`src/rtl/ones_acc_pkg.sv`:
```
// Shared types and constants for the ones-count frame accumulator.
package ones_acc_pkg;

    typedef enum logic {ACCUM, HOLD} acc_state_t;

    localparam int COUNT_W   = 4;
    localparam int COUNT_MAX = 15;

endpackage

```
`src/rtl/ones_count_accumulator_sat_adder.sv`:
```
// ones_sat_adder: adds a 4-bit ones count into the frame accumulator.
// Saturates at 2^SUM_W-1 when ONES_ACC_SAT_EN is defined, otherwise wraps.
module ones_sat_adder
    import ones_acc_pkg::*;
#(
    parameter int SUM_W = 8
) (
    input  logic [SUM_W-1:0]   acc,
    input  logic [COUNT_W-1:0] in_count,
    output logic [SUM_W-1:0]   sum,
    output logic               ovf
);

    logic [SUM_W:0] raw;

    assign raw = {1'b0, acc} + {{(SUM_W + 1 - COUNT_W){1'b0}}, in_count};
    assign ovf = raw[SUM_W];

`ifdef ONES_ACC_SAT_EN
    assign sum = ovf ? '1 : raw[SUM_W-1:0];
`else
    assign sum = raw[SUM_W-1:0];
`endif

endmodule

```
`src/rtl/ones_count_accumulator.sv`:
```
// Frame accumulator: sums and peak-tracks FRAME_LEN ones counts, then holds the
// result on a valid/ready port. Optional saturation: ONES_ACC_SAT_EN.
module ones_count_accumulator
    import ones_acc_pkg::*;
#(
    parameter int FRAME_LEN = 8,
    parameter int SUM_W     = 8
) (
    input  logic               clk,
    input  logic               rst,
    input  logic               clear,
    input  logic               in_valid,
    input  logic [COUNT_W-1:0] in_count,
    output logic               in_ready,
    output logic               out_valid,
    input  logic               out_ready,
    output logic [SUM_W-1:0]   out_sum,
    output logic [COUNT_W-1:0] out_max,
    output logic               out_sat
);

    localparam int              IDX_W    = $clog2(FRAME_LEN);
    localparam logic [IDX_W-1:0] LAST_IDX = IDX_W'(FRAME_LEN - 1);

    acc_state_t         state, state_nxt;
    logic [SUM_W-1:0]   acc, add_sum;
    logic [COUNT_W-1:0] mx, mx_nxt;
    logic [IDX_W-1:0]   idx;
    logic               add_ovf;
    logic               accept, last;

    ones_sat_adder #(.SUM_W(SUM_W)) u_adder (
        .acc      (acc),
        .in_count (in_count),
        .sum      (add_sum),
        .ovf      (add_ovf)
    );

    // clear wins over a sample offered in the same cycle
    assign accept = (state == ACCUM) && in_valid && !clear;
    assign last   = accept && (idx == LAST_IDX);
    assign mx_nxt = (mx == COUNT_W'(COUNT_MAX) || in_count <= mx) ? mx : in_count;

    always_ff @(posedge clk or posedge rst) begin
        if (rst) state <= ACCUM;
        else     state <= state_nxt;
    end

    always_comb begin
        // NOTE: every output of this block gets a default first, so no latch is inferred.
        state_nxt = state;
        in_ready  = 1'b0;
        out_valid = 1'b0;
        unique case (state)
            ACCUM: begin
                in_ready = 1'b1;
                if (last) state_nxt = HOLD;
            end
            HOLD: begin
                out_valid = 1'b1;
                if (out_ready) state_nxt = ACCUM;
            end
        endcase
    end

`ifdef ONES_ACC_SAT_EN
    logic sat_flag;
`else
    // overflow is irrelevant when the accumulator wraps
    logic unused_ovf;
    assign unused_ovf = add_ovf;
    assign out_sat    = 1'b0;
`endif

    always_ff @(posedge clk or posedge rst) begin
        // NOTE: state uses non-blocking assignments so every register samples pre-edge values.
        if (rst) begin
            acc     <= '0;
            mx      <= '0;
            idx     <= '0;
            out_sum <= '0;
            out_max <= '0;
`ifdef ONES_ACC_SAT_EN
            sat_flag <= 1'b0;
            out_sat  <= 1'b0;
`endif
        end else if (state == ACCUM && clear) begin
            acc <= '0;
            mx  <= '0;
            idx <= '0;
`ifdef ONES_ACC_SAT_EN
            sat_flag <= 1'b0;
`endif
        end else if (last) begin
            out_sum <= add_sum;
            out_max <= mx_nxt;
            acc     <= '0;
            mx      <= '0;
            idx     <= '0;
`ifdef ONES_ACC_SAT_EN
            out_sat  <= sat_flag | add_ovf;
            sat_flag <= 1'b0;
`endif
        end else if (accept) begin
            acc <= add_sum;
            mx  <= mx_nxt;
            idx <= idx + 1'b1;
`ifdef ONES_ACC_SAT_EN
            sat_flag <= sat_flag | add_ovf;
`endif
        end
    end

endmodule

```
`config.mk`:
```
export PLATFORM = ihp-sg13g2
export DESIGN_NAME = ones_count_accumulator
export DESIGN_NICKNAME = d
export VERILOG_FILES = /design/src/rtl/ones_acc_pkg.sv /design/src/rtl/ones_count_accumulator_sat_adder.sv /design/src/rtl/ones_count_accumulator.sv
export SDC_FILE = /design/constraint.sdc
export NUM_CORES = 1
export LEC_CHECK = 0
export BUFFER_PORTS_ARGS = -buffer_cell sg13g2_buf_4
export CAP_MARGIN = 30
export CORE_ASPECT_RATIO = 0.5
export CORE_MARGIN = 25
export CORE_UTILIZATION = 36
export CTS_CLUSTER_SIZE = 4
export DETAILED_ROUTE_END_ITERATION = 7
export GPL_TIMING_DRIVEN = 0
export PLACE_DENSITY = 0.61
export SKIP_CTS_REPAIR_TIMING = 1
export SLEW_MARGIN = 10
export SYNTH_ARGS = -nofsm -noshare
export SYNTH_HDL_FRONTEND = slang
export SYNTH_SLANG_ARGS = --single-unit
export TNS_END_PERCENT = 1
```
`constraint.sdc`:
```
create_clock -name clk -period 1.3 [get_ports clk]
set_input_delay 0.065 -clock clk [delete_from_list [all_inputs] [get_ports clk]]
set_output_delay 0.065 -clock clk [all_outputs]
set_load 0.05 [all_outputs]
```
* Word level (Yosys, flattened, before mapping)
Cells that the tools add are included.
Widths: inputs -> output; s select.
** Operators by class
- Equality and inequality tests :: 2
- Muxes and demuxes :: 15
- Bitwise logic cells :: 2
- Reduce and logical (&&, ||, !) cells :: 8
- Add/sub/neg operators :: 2
- $lt $le $gt $ge :: 1
** Operators with widths (count)
- $mux 8 :: 3
- $mux 4 :: 4
- $mux 3 :: 3
- $add 8x4->8 :: 1
- $eq 4x4->1 const B :: 1
- $le 4x4->1 :: 1
- $logic_and 1x1->1 :: 4
- $mux 1 :: 4
- $add 3x1->3 const B :: 1
- $eq 3x3->1 const B :: 1
- $reduce_bool 3->1 :: 1
- $not 1->1 :: 2
- $pmux 1 s2 :: 1
- $reduce_and 2->1 :: 1
- $logic_not 1->1 :: 1
- $logic_or 1x1->1 :: 1
** Storage, ports and cells
- Output and inout port bits :: 15
- Flip-flop bits (word level) :: 28

* Longest topological paths before layout
Gate-level depths: netlist of the first run.
- Depth after elaboration :: 6
- Gate-level depth with buffers :: 6

* Hierarchy
A second synthesis of the first run with hierarchy kept.
** Second synthesis, totals
- Cell total of the unflattened synthesis :: 166
- Area total of the unflattened synthesis :: 2757.5 sq um
** By module, submodules not included
- ones_count_accumulator :: area each 2445.4 sq um, instances 1, sequential area each 1371.7 sq um, cells an instance 136
- ones_sat_adder :: area each 312.0 sq um, instances 1, sequential area each 0.0 sq um, cells an instance 30

* Worst setup path after synthesis of the first run
Ideal clock, no wire load.
- Path type :: reg-to-reg
- Start :: reg state
- End :: reg acc[4]
- Clock period less this slack :: 1.231 ns
- Arrival time :: 1.109 ns
- Path buffers :: 1
- Library setup time :: 0.122 ns
- Slack :: 0.069 ns
- Required time :: 1.178 ns
- Cell stages (with the launch flop) :: 7
- Path through :: dfrbpq_1 > inv_1 > o21ai_1 > buf_1 > nor2_1 > o21ai_1 > nor2b_1
** Between the ends
- Longest elaborated chain between the ends :: 6
- Elaborated cells on any way between the ends :: 8
- Classes of those cells :: 2 x mux; 1 x bitwise; 5 x reduce/logical
** RTL lines
- from (decl) :: line ones_count_accumulator.sv:25 : acc_state_t state, state_nxt;
- from (signal assigned) :: line ones_count_accumulator.sv:46 : else state <= state_nxt;
- $not 1->1 (*)
- $logic_and 1x1->1 (2 in a row) :: line ones_count_accumulator.sv:40 : assign accept = (state == ACCUM) && in_valid && !clear;
- $logic_and 1x1->1 :: line ones_count_accumulator.sv:41 : assign last = accept && (idx == LAST_IDX);
- $mux 8 :: line ones_count_accumulator.sv:94 : end else if (last) begin
- $mux 8 :: line ones_count_accumulator.sv:87 : end else if (state == ACCUM && clear) begin
- to (signal assigned) :: line ones_count_accumulator.sv:105 : acc <= add_sum;
- to (decl) :: line ones_count_accumulator.sv:26 : logic [SUM_W-1:0] acc, add_sum;
Every way passes the cells marked *; elsewhere a longest branch is shown, timed or not.
A chain may end at the register's enable or synchronous reset.

* Worst setup path in the final report of the first run
- Start :: reg acc[0]
- End :: reg acc[4]
** Between the ends
- Longest elaborated chain between the ends :: 4
** RTL lines
- $add 8x4->8 :: line ones_count_accumulator_sat_adder.sv:16 : assign raw = {1'b0, acc} + {{(SUM_W + 1 - COUNT_W){1'b0}}, in_count};
- $mux 8 :: line ones_count_accumulator.sv:104 : end else if (accept) begin
- $mux 8 :: line ones_count_accumulator.sv:94
- $mux 8 :: line ones_count_accumulator.sv:87
Every way passes these cells. The select of a mux whose other input is x is not followed.

==> results of run 1 <==
-- cells in the mapped netlist (3+ instances only) --
| library cell | instances | share of area |
|---|---|---|
| nand2b_1 | 8 | 0.024 |
| mux2_1 | 3 | 0.018 |
| xor2_1 | 3 | 0.014 |
| nor2_1 | 10 | 0.024 |
| and2_1 | 4 | 0.012 |
| a22oi_1 | 4 | 0.014 |
| and3_1 | 3 | 0.013 |
| dfrbpq_1 | 28 | 0.45 |
| o21ai_1 | 32 | 0.095 |
| nor2b_1 | 4 | 0.012 |
| a221oi_1 | 4 | 0.019 |
| nand2_1 | 26 | 0.062 |
| nor3_1 | 6 | 0.018 |
| a21o_1 | 9 | 0.038 |
| xnor2_1 | 7 | 0.033 |
| inv_1 | 11 | 0.020 |
| buf_1 | 6 | 0.014 |
| a21oi_1 | 11 | 0.033 |
| nand3_1 | 9 | 0.027 |
-- critical path: stages (launching register included) --
cell	delay, ns
dfrbpq_1	0.25
a21o_1	0.14
a221oi_1	0.29
nor2_2	0.16
o21ai_1	0.12
nor2b_1	0.12
-- flip-flops by register name, indices dropped and copies added, names as in the netlist --
name     cells
out_sum      8
acc          8
out_max      4
state        1
idx          3
mx           4
-- power breakdown --
group          switching (mW)  internal (mW)
clock network           0.186          0.143
registers              0.0420           1.23
logic                   0.166          0.117
-- path summary, 6_finish.rpt --
path | startpoint | end | slack, ns
min in group asynchronous | rst | out_sum[3] | 0.33
min reg2reg | out_max[1] | out_max[1] | 0.29
max in group asynchronous | rst | out_sum[1] | 0.64
max | acc[0] | acc[4] | 0.1
min | out_ready | state | 0.01
max reg2reg | acc[0] | acc[4] | 0.1
-- routing by layer --
metal / part of all wire / up-vias / global-route usage
Metal1: - / 804 / -
Metal2: 0.51 / 722 / 0.0981
Metal3: 0.48 / 22 / 0.0693
Metal4: 0.013 / 0 / 0
Metal5: 0 / - / 0
-- metrics by stage --
step	setup TNS [ns]	hold slack (ns)	worst slack [ns]
finish	0	0.0101	0.0987
global route	-0.00967	0.000874	-0.00878
CTS	0	0.00507	0.000851
detailed placement	-0.0806	0.216	-0.0485
global placement	0	0.212	0.0960
floorplan	0	0.139	0.0689
-- layout make-up --
| type | instances | area [µm²] |
|---|---|---|
| Buffer | 9 | 99.8 |
| Clock buffer | 5 | 72.6 |
| Fill cell | 482 | 4270 |
| Inverter | 11 | 59.9 |
| Multi-Input combinational cell | 153 | 1530 |
| Sequential cell | 28 | 1370 |
| Tie cell | 1 | 7.26 |
| Timing Repair Buffer | 36 | 428 |
-- kinds of logic (layout without fill, tap and decap cells) --
group / after synthesis / in the layout
other cells: 1 / 1
compound gates: 60 / 60
flops: 28 / 28
simple gates: 80 / 80
mux: 3 / 3
buf+inv: 20 / 61
xor+xnor: 10 / 10
-- placed cells by master, fill, tap and decap left out --
| cell type | count |
|---|---|
| nand3b_1 | 2 |
| buf_2 | 5 |
| nor2_1 | 9 |
| xor2_1 | 3 |
| nor2_2 | 1 |
| nor2b_2 | 1 |
| nand2b_1 | 8 |
| nor3_1 | 6 |
| nor3_2 | 1 |
| a221oi_1 | 4 |
| a21oi_1 | 11 |
| dfrbpq_1 | 28 |
| a21o_1 | 9 |
| nand2_1 | 26 |
| mux2_1 | 3 |
| and2_1 | 4 |
| buf_1 | 16 |
| tielo | 1 |
| nor4_2 | 1 |
| nor2b_1 | 3 |
| xnor2_1 | 7 |
| or4_1 | 2 |
| buf_8 | 2 |
| a22oi_1 | 4 |
| buf_4 | 27 |
| or3_1 | 1 |
| nand4_1 | 1 |
| or2_1 | 2 |
| and3_1 | 3 |
| o21ai_1 | 32 |
| inv_1 | 11 |
| nand3_1 | 9 |
==> results.json, run 1 <==
{
  "outcome": "completed",
  "synth_seq_cells": 28,
  "antenna_found_initial": 0,
  "io_pins": 24,
  "holdPathStages": 2,
  "ys_types": 29,
  "totalWireLength_um": 6150,
  "antenna_left": 0,
  "cp-start-kind": "flip-flop",
  "critPathArrivalTime_ns": 1.28,
  "fmax_mhz": 832,
  "post_dp_cell_area_um2": 3450,
  "setup_viol": 0,
  "grt_pass1_wl_um": 9810,
  "drc_errors": 0,
  "die_h_um": 115,
  "viasPerCell": 6.37,
  "start_util": 0.389,
  "synthMuxAreaShare": 0.0179,
  "rows": 16,
  "htreeDepth": 2,
  "endpoint_kind": "flip-flop",
  "synth_comb_area_leader": "simple AND/OR/NAND/NOR gates",
  "instances_no_fill": 243,
  "syn-num-nets": 211,
  "period_minus_slack_ns": 1.20,
  "die-area_um2": 20700,
  "drt-initial-drc-count": 74,
  "critical_path_class": "reg -> reg",
  "maxCapViolCount": 0,
  "grt_use_total": 0.0408,
  "via_count": 1548,
  "maxSlewHeadroom": 0.851,
  "numClockSinks": 28,
  "core_um2": 7840,
  "synth_compound_area_frac": 0.199,
  "clk_path_buf_depth": 2,
  "p_per_area_nw_per_um2": 530,
  "synth_cells": 202,
  "yosysSeqAreaShare": 0.450,
  "cellLeakagePower_nw": 283,
  "first_global_vias": 1555,
  "cts_tree": "done",
  "final_area_um2": 3570,
  "min_period_over_period": 0.924,
  "tightest_slew_ns": 0.374,
  "metal4_length_um": 82,
  "critical_path_required_ns": 1.37,
  "grt_max_degree": 9,
  "taps": 0,
  "grt-ovfl-total": 0,
  "numCtsBuffers": 5,
  "cts_root_buffer": "buf_4",
  "avgSynthCellArea_um2": 15.1,
  "firstDrtPassIters": 4,
  "detailed_place_hpwl_um": 4850,
  "drt-metal2-wl_um": 3130,
  "insertedDiodeCount": 0,
  "synth_ff_type": "dfrbpq_1",
  "crit_fanout": 8,
  "hold_viol_final": 0,
  "dieWidth_um": 180,
  "power_mw": 1.89,
  "synth_area_um2": 3050,
  "vdd_drop_max_v": 0.00406,
  "area_growth_pct": 17.0,
  "io_buffer_count": 22,
  "wl_metal3_um": 2950,
  "maxSlewViolCount": 0,
  "place_congestion": 0.466,
  "synth-simple-area-share": 0.231,
  "clk_transition_reported_paths_ns": 0.05,
  "hold_class": "in -> reg",
  "wl_per_cell_um": 25.3,
  "rr_worst_depth": 5,
  "utilization": 0.455,
  "yosysWarnings": 1,
  "drv_fanout": 0,
  "synth-xor-area-share": 0.0476,
  "drive_gt1_frac": 0.156,
  "clock_skew_ns": 0.00285,
  "clock_latency_ns": 0.19,
  "dp.cells": 236,
  "nNetsFinal": 254
}
No activity file was read; power rests on OpenSTA's default activity.
==> run 2, diff against run 1 <==
--- a/config.mk
+++ b/config.mk
@@ -7,16 +7,15 @@
 export LEC_CHECK = 0
 export BUFFER_PORTS_ARGS = -buffer_cell sg13g2_buf_4
 export CAP_MARGIN = 30
-export CORE_ASPECT_RATIO = 0.5
-export CORE_MARGIN = 25
 export CORE_UTILIZATION = 36
 export CTS_CLUSTER_SIZE = 4
 export DETAILED_ROUTE_END_ITERATION = 7
 export GPL_TIMING_DRIVEN = 0
-export PLACE_DENSITY = 0.61
+export PLACE_DENSITY = 0.62
 export SKIP_CTS_REPAIR_TIMING = 1
 export SLEW_MARGIN = 10
 export SYNTH_ARGS = -nofsm -noshare
 export SYNTH_HDL_FRONTEND = slang
+export SYNTH_HIERARCHICAL = 1
 export SYNTH_SLANG_ARGS = --single-unit
 export TNS_END_PERCENT = 1
==> constraint.sdc (replaced) <==
create_clock -name clk -period 1.3 [get_ports clk]
set_input_delay 0.065 -clock clk [delete_from_list [all_inputs] [get_ports clk]]
set_output_delay 0.065 -clock clk [all_outputs]
set_load 0.1 [all_outputs]
==> results.json, run 2 <==
{
  "numCtsBuffers": 5,
  "syn-num-nets": 174,
  "fill_cells": 453,
  "antenna_found_initial": 0,
  "cts_tree": "done",
  "critical_path.cell_chain": "a22oi_1, o21ai_1, nand3_1, buf_1, a21oi_1, xor2_1, a22oi_1, inv_1",
  "cts_root_buffer": "buf_4",
  "final_common_cell": "buf_4",
  "vdd_drop_max_v": 0.00216,
  "htreeDepth": 2,
  "path_delay_family": "compound AO/OA/AOI/OAI gates",
  "metal4_length_um": 60,
  "clock_skew_ns": 0.00861,
  "critical_path_required_ns": 1.38,
  "outcome": "completed",
  "area_growth_pct": 17.8,
  "place_congestion": 0.487,
  "grt_max_degree": 9,
  "top_layer": "Metal4",
  "hold_class": "in -> reg",
  "multiInputGateArea_um2": 1180,
  "yosysWarnings": 4,
  "core_um2": 7220,
  "insertedDiodeCount": 0,
  "io_pins": 24,
  "critPathArrivalTime_ns": 1.27,
  "cellLeakagePower_nw": 263,
  "cpMostUsedCell": "a22oi_1",
  "period_minus_slack_ns": 1.19,
  "dieWidth_um": 122,
  "first_global_vias": 1285,
  "die_h_um": 122,
  "tightest_slew_ns": 0.248,
  "setup_viol": 0,
  "critical_path_class": "reg -> reg",
  "largestRegisters": "acc (8), out_sum (8)",
  "avgSynthCellArea_um2": 16.7,
  "rsz0062_at_grt": "no",
  "maxSlewViolCount": 0,
  "p_per_area_nw_per_um2": 532,
  "drt-initial-drc-count": 103,
  "maxCapViolCount": 0,
  "grt_use_total": 0.0481,
  "totalWireLength_um": 4890,
  "grt_pass1_wl_um": 7880,
  "min_period_over_period": 0.919,
  "numClockSinks": 28,
  "regArea_um2": 1380,
  "start_util": 0.380,
  "slowest_delay_ns": 0.21,
  "via_count": 1239,
  "antenna_left": 0,
  "viasPerCell": 6.10,
  "cp_num_buf_inv": 2,
  "hold_viol_final": 0,
  "cp-start-kind": "flip-flop",
  "rows": 22,
  "drt-metal2-wl_um": 2500,
  "wl_per_cell_um": 24.1,
  "slowest_stage": "dfrbpq_2",
  "post_dp_cell_area_um2": 3150,
  "io_buffer_count": 22,
  "crit_fanout": 4,
  "drv_fanout": 0,
  "die-area_um2": 15000,
  "maxSlewHeadroom": 0.901,
  "wl_metal3_um": 2330,
  "drc_errors": 0,
  "grt-ovfl-total": 0,
  "setup_tns_ns": 0,
  "endpoint_kind": "flip-flop",
  "layout_common_cells": "buf_4, dfrbpq_1, o21ai_1, nand2_1, inv_1",
  "detailed_place_hpwl_um": 3750,
  "taps": 0,
  "drive_gt1_frac": 0.207,
  "final_area_um2": 3240,
  "synth_cells": 165,
  "clk_transition_reported_paths_ns": 0.05,
  "synth_area_um2": 2750,
  "fmax_mhz": 837,
  "firstDrtPassIters": 4,
  "nNetsFinal": 214,
  "clk_path_buf_depth": 2,
  "clock_latency_ns": 0.20
}
-- run 2: cell count changes in the layout (fill, tap and decap cells not counted), sizes merged, moves of 4 or more --
cell	previous run	this run
a21o	9	2
a21oi	11	7
a221oi	4	0
a22oi	4	11
buf	50	45
inv	11	16
mux2	3	8
nand2	26	17
nor3	7	1
o21ai	32	16
-- run 2: cell type report --
type,count,share of cell area
inverters,16,0.0291
plain buffers,7,0.0314
tie cells,1,0.00224
repair buffers,33,0.124
flip-flops and latches,28,0.425
clock buffers,5,0.0224
multi-input cells,113,0.366
-- run 2: report_power, final --
group | switching [mW] | internal, mW | total [mW]
Sequential | 0.0232 | 1.20 | 1.23
Combinational | 0.101 | 0.0699 | 0.171
Clock | 0.183 | 0.143 | 0.326
Total | 0.307 | 1.42 | 1.72
-- run 2: metrics by stage --
| stage | total power [mW] | std cells | utilization | setup WS, ns | hold WS, ns |
|---|---|---|---|---|---|
| final | 1.72 | 203 | 0.448 | 0.106 | 0.00835 |
| after global routing | 1.79 | 203 | 0.448 | 0.00657 | 0.00304 |
| after global placement | 1.40 | 187 | 0.425 | 0.140 | 0.214 |
| after detailed placement | 1.41 | 197 | 0.435 | 0.101 | 0.216 |
| after CTS | 1.73 | 202 | 0.446 | 0.0786 | 0.00278 |
| after floorplan | 1.35 | 165 | - | 0.00283 | 0.139 |
-- run 2: worst paths after layout --
kind / startpoint / to / slack (ns) / depth (start not counted)
worst max-delay path: acc[1] / acc[6] / 0.11 / 8
worst min-delay path: out_ready / state / 0.008 / 2
worst max register to register: acc[1] / acc[6] / 0.11 / 8
worst min register to register: out_max[3] / out_max[3] / 0.29 / 2
max in group asynchronous: rst / acc[4] / 0.56 / 5
min in group asynchronous: rst / out_sum[6] / 0.17 / 3
-- run 2: metal layers --
metal / vias to the layer above / track usage
Metal1: 660 / -
Metal2: 564 / 0.116
Metal3: 15 / 0.0807
Metal4: 0 / 0
Metal5: - / 0
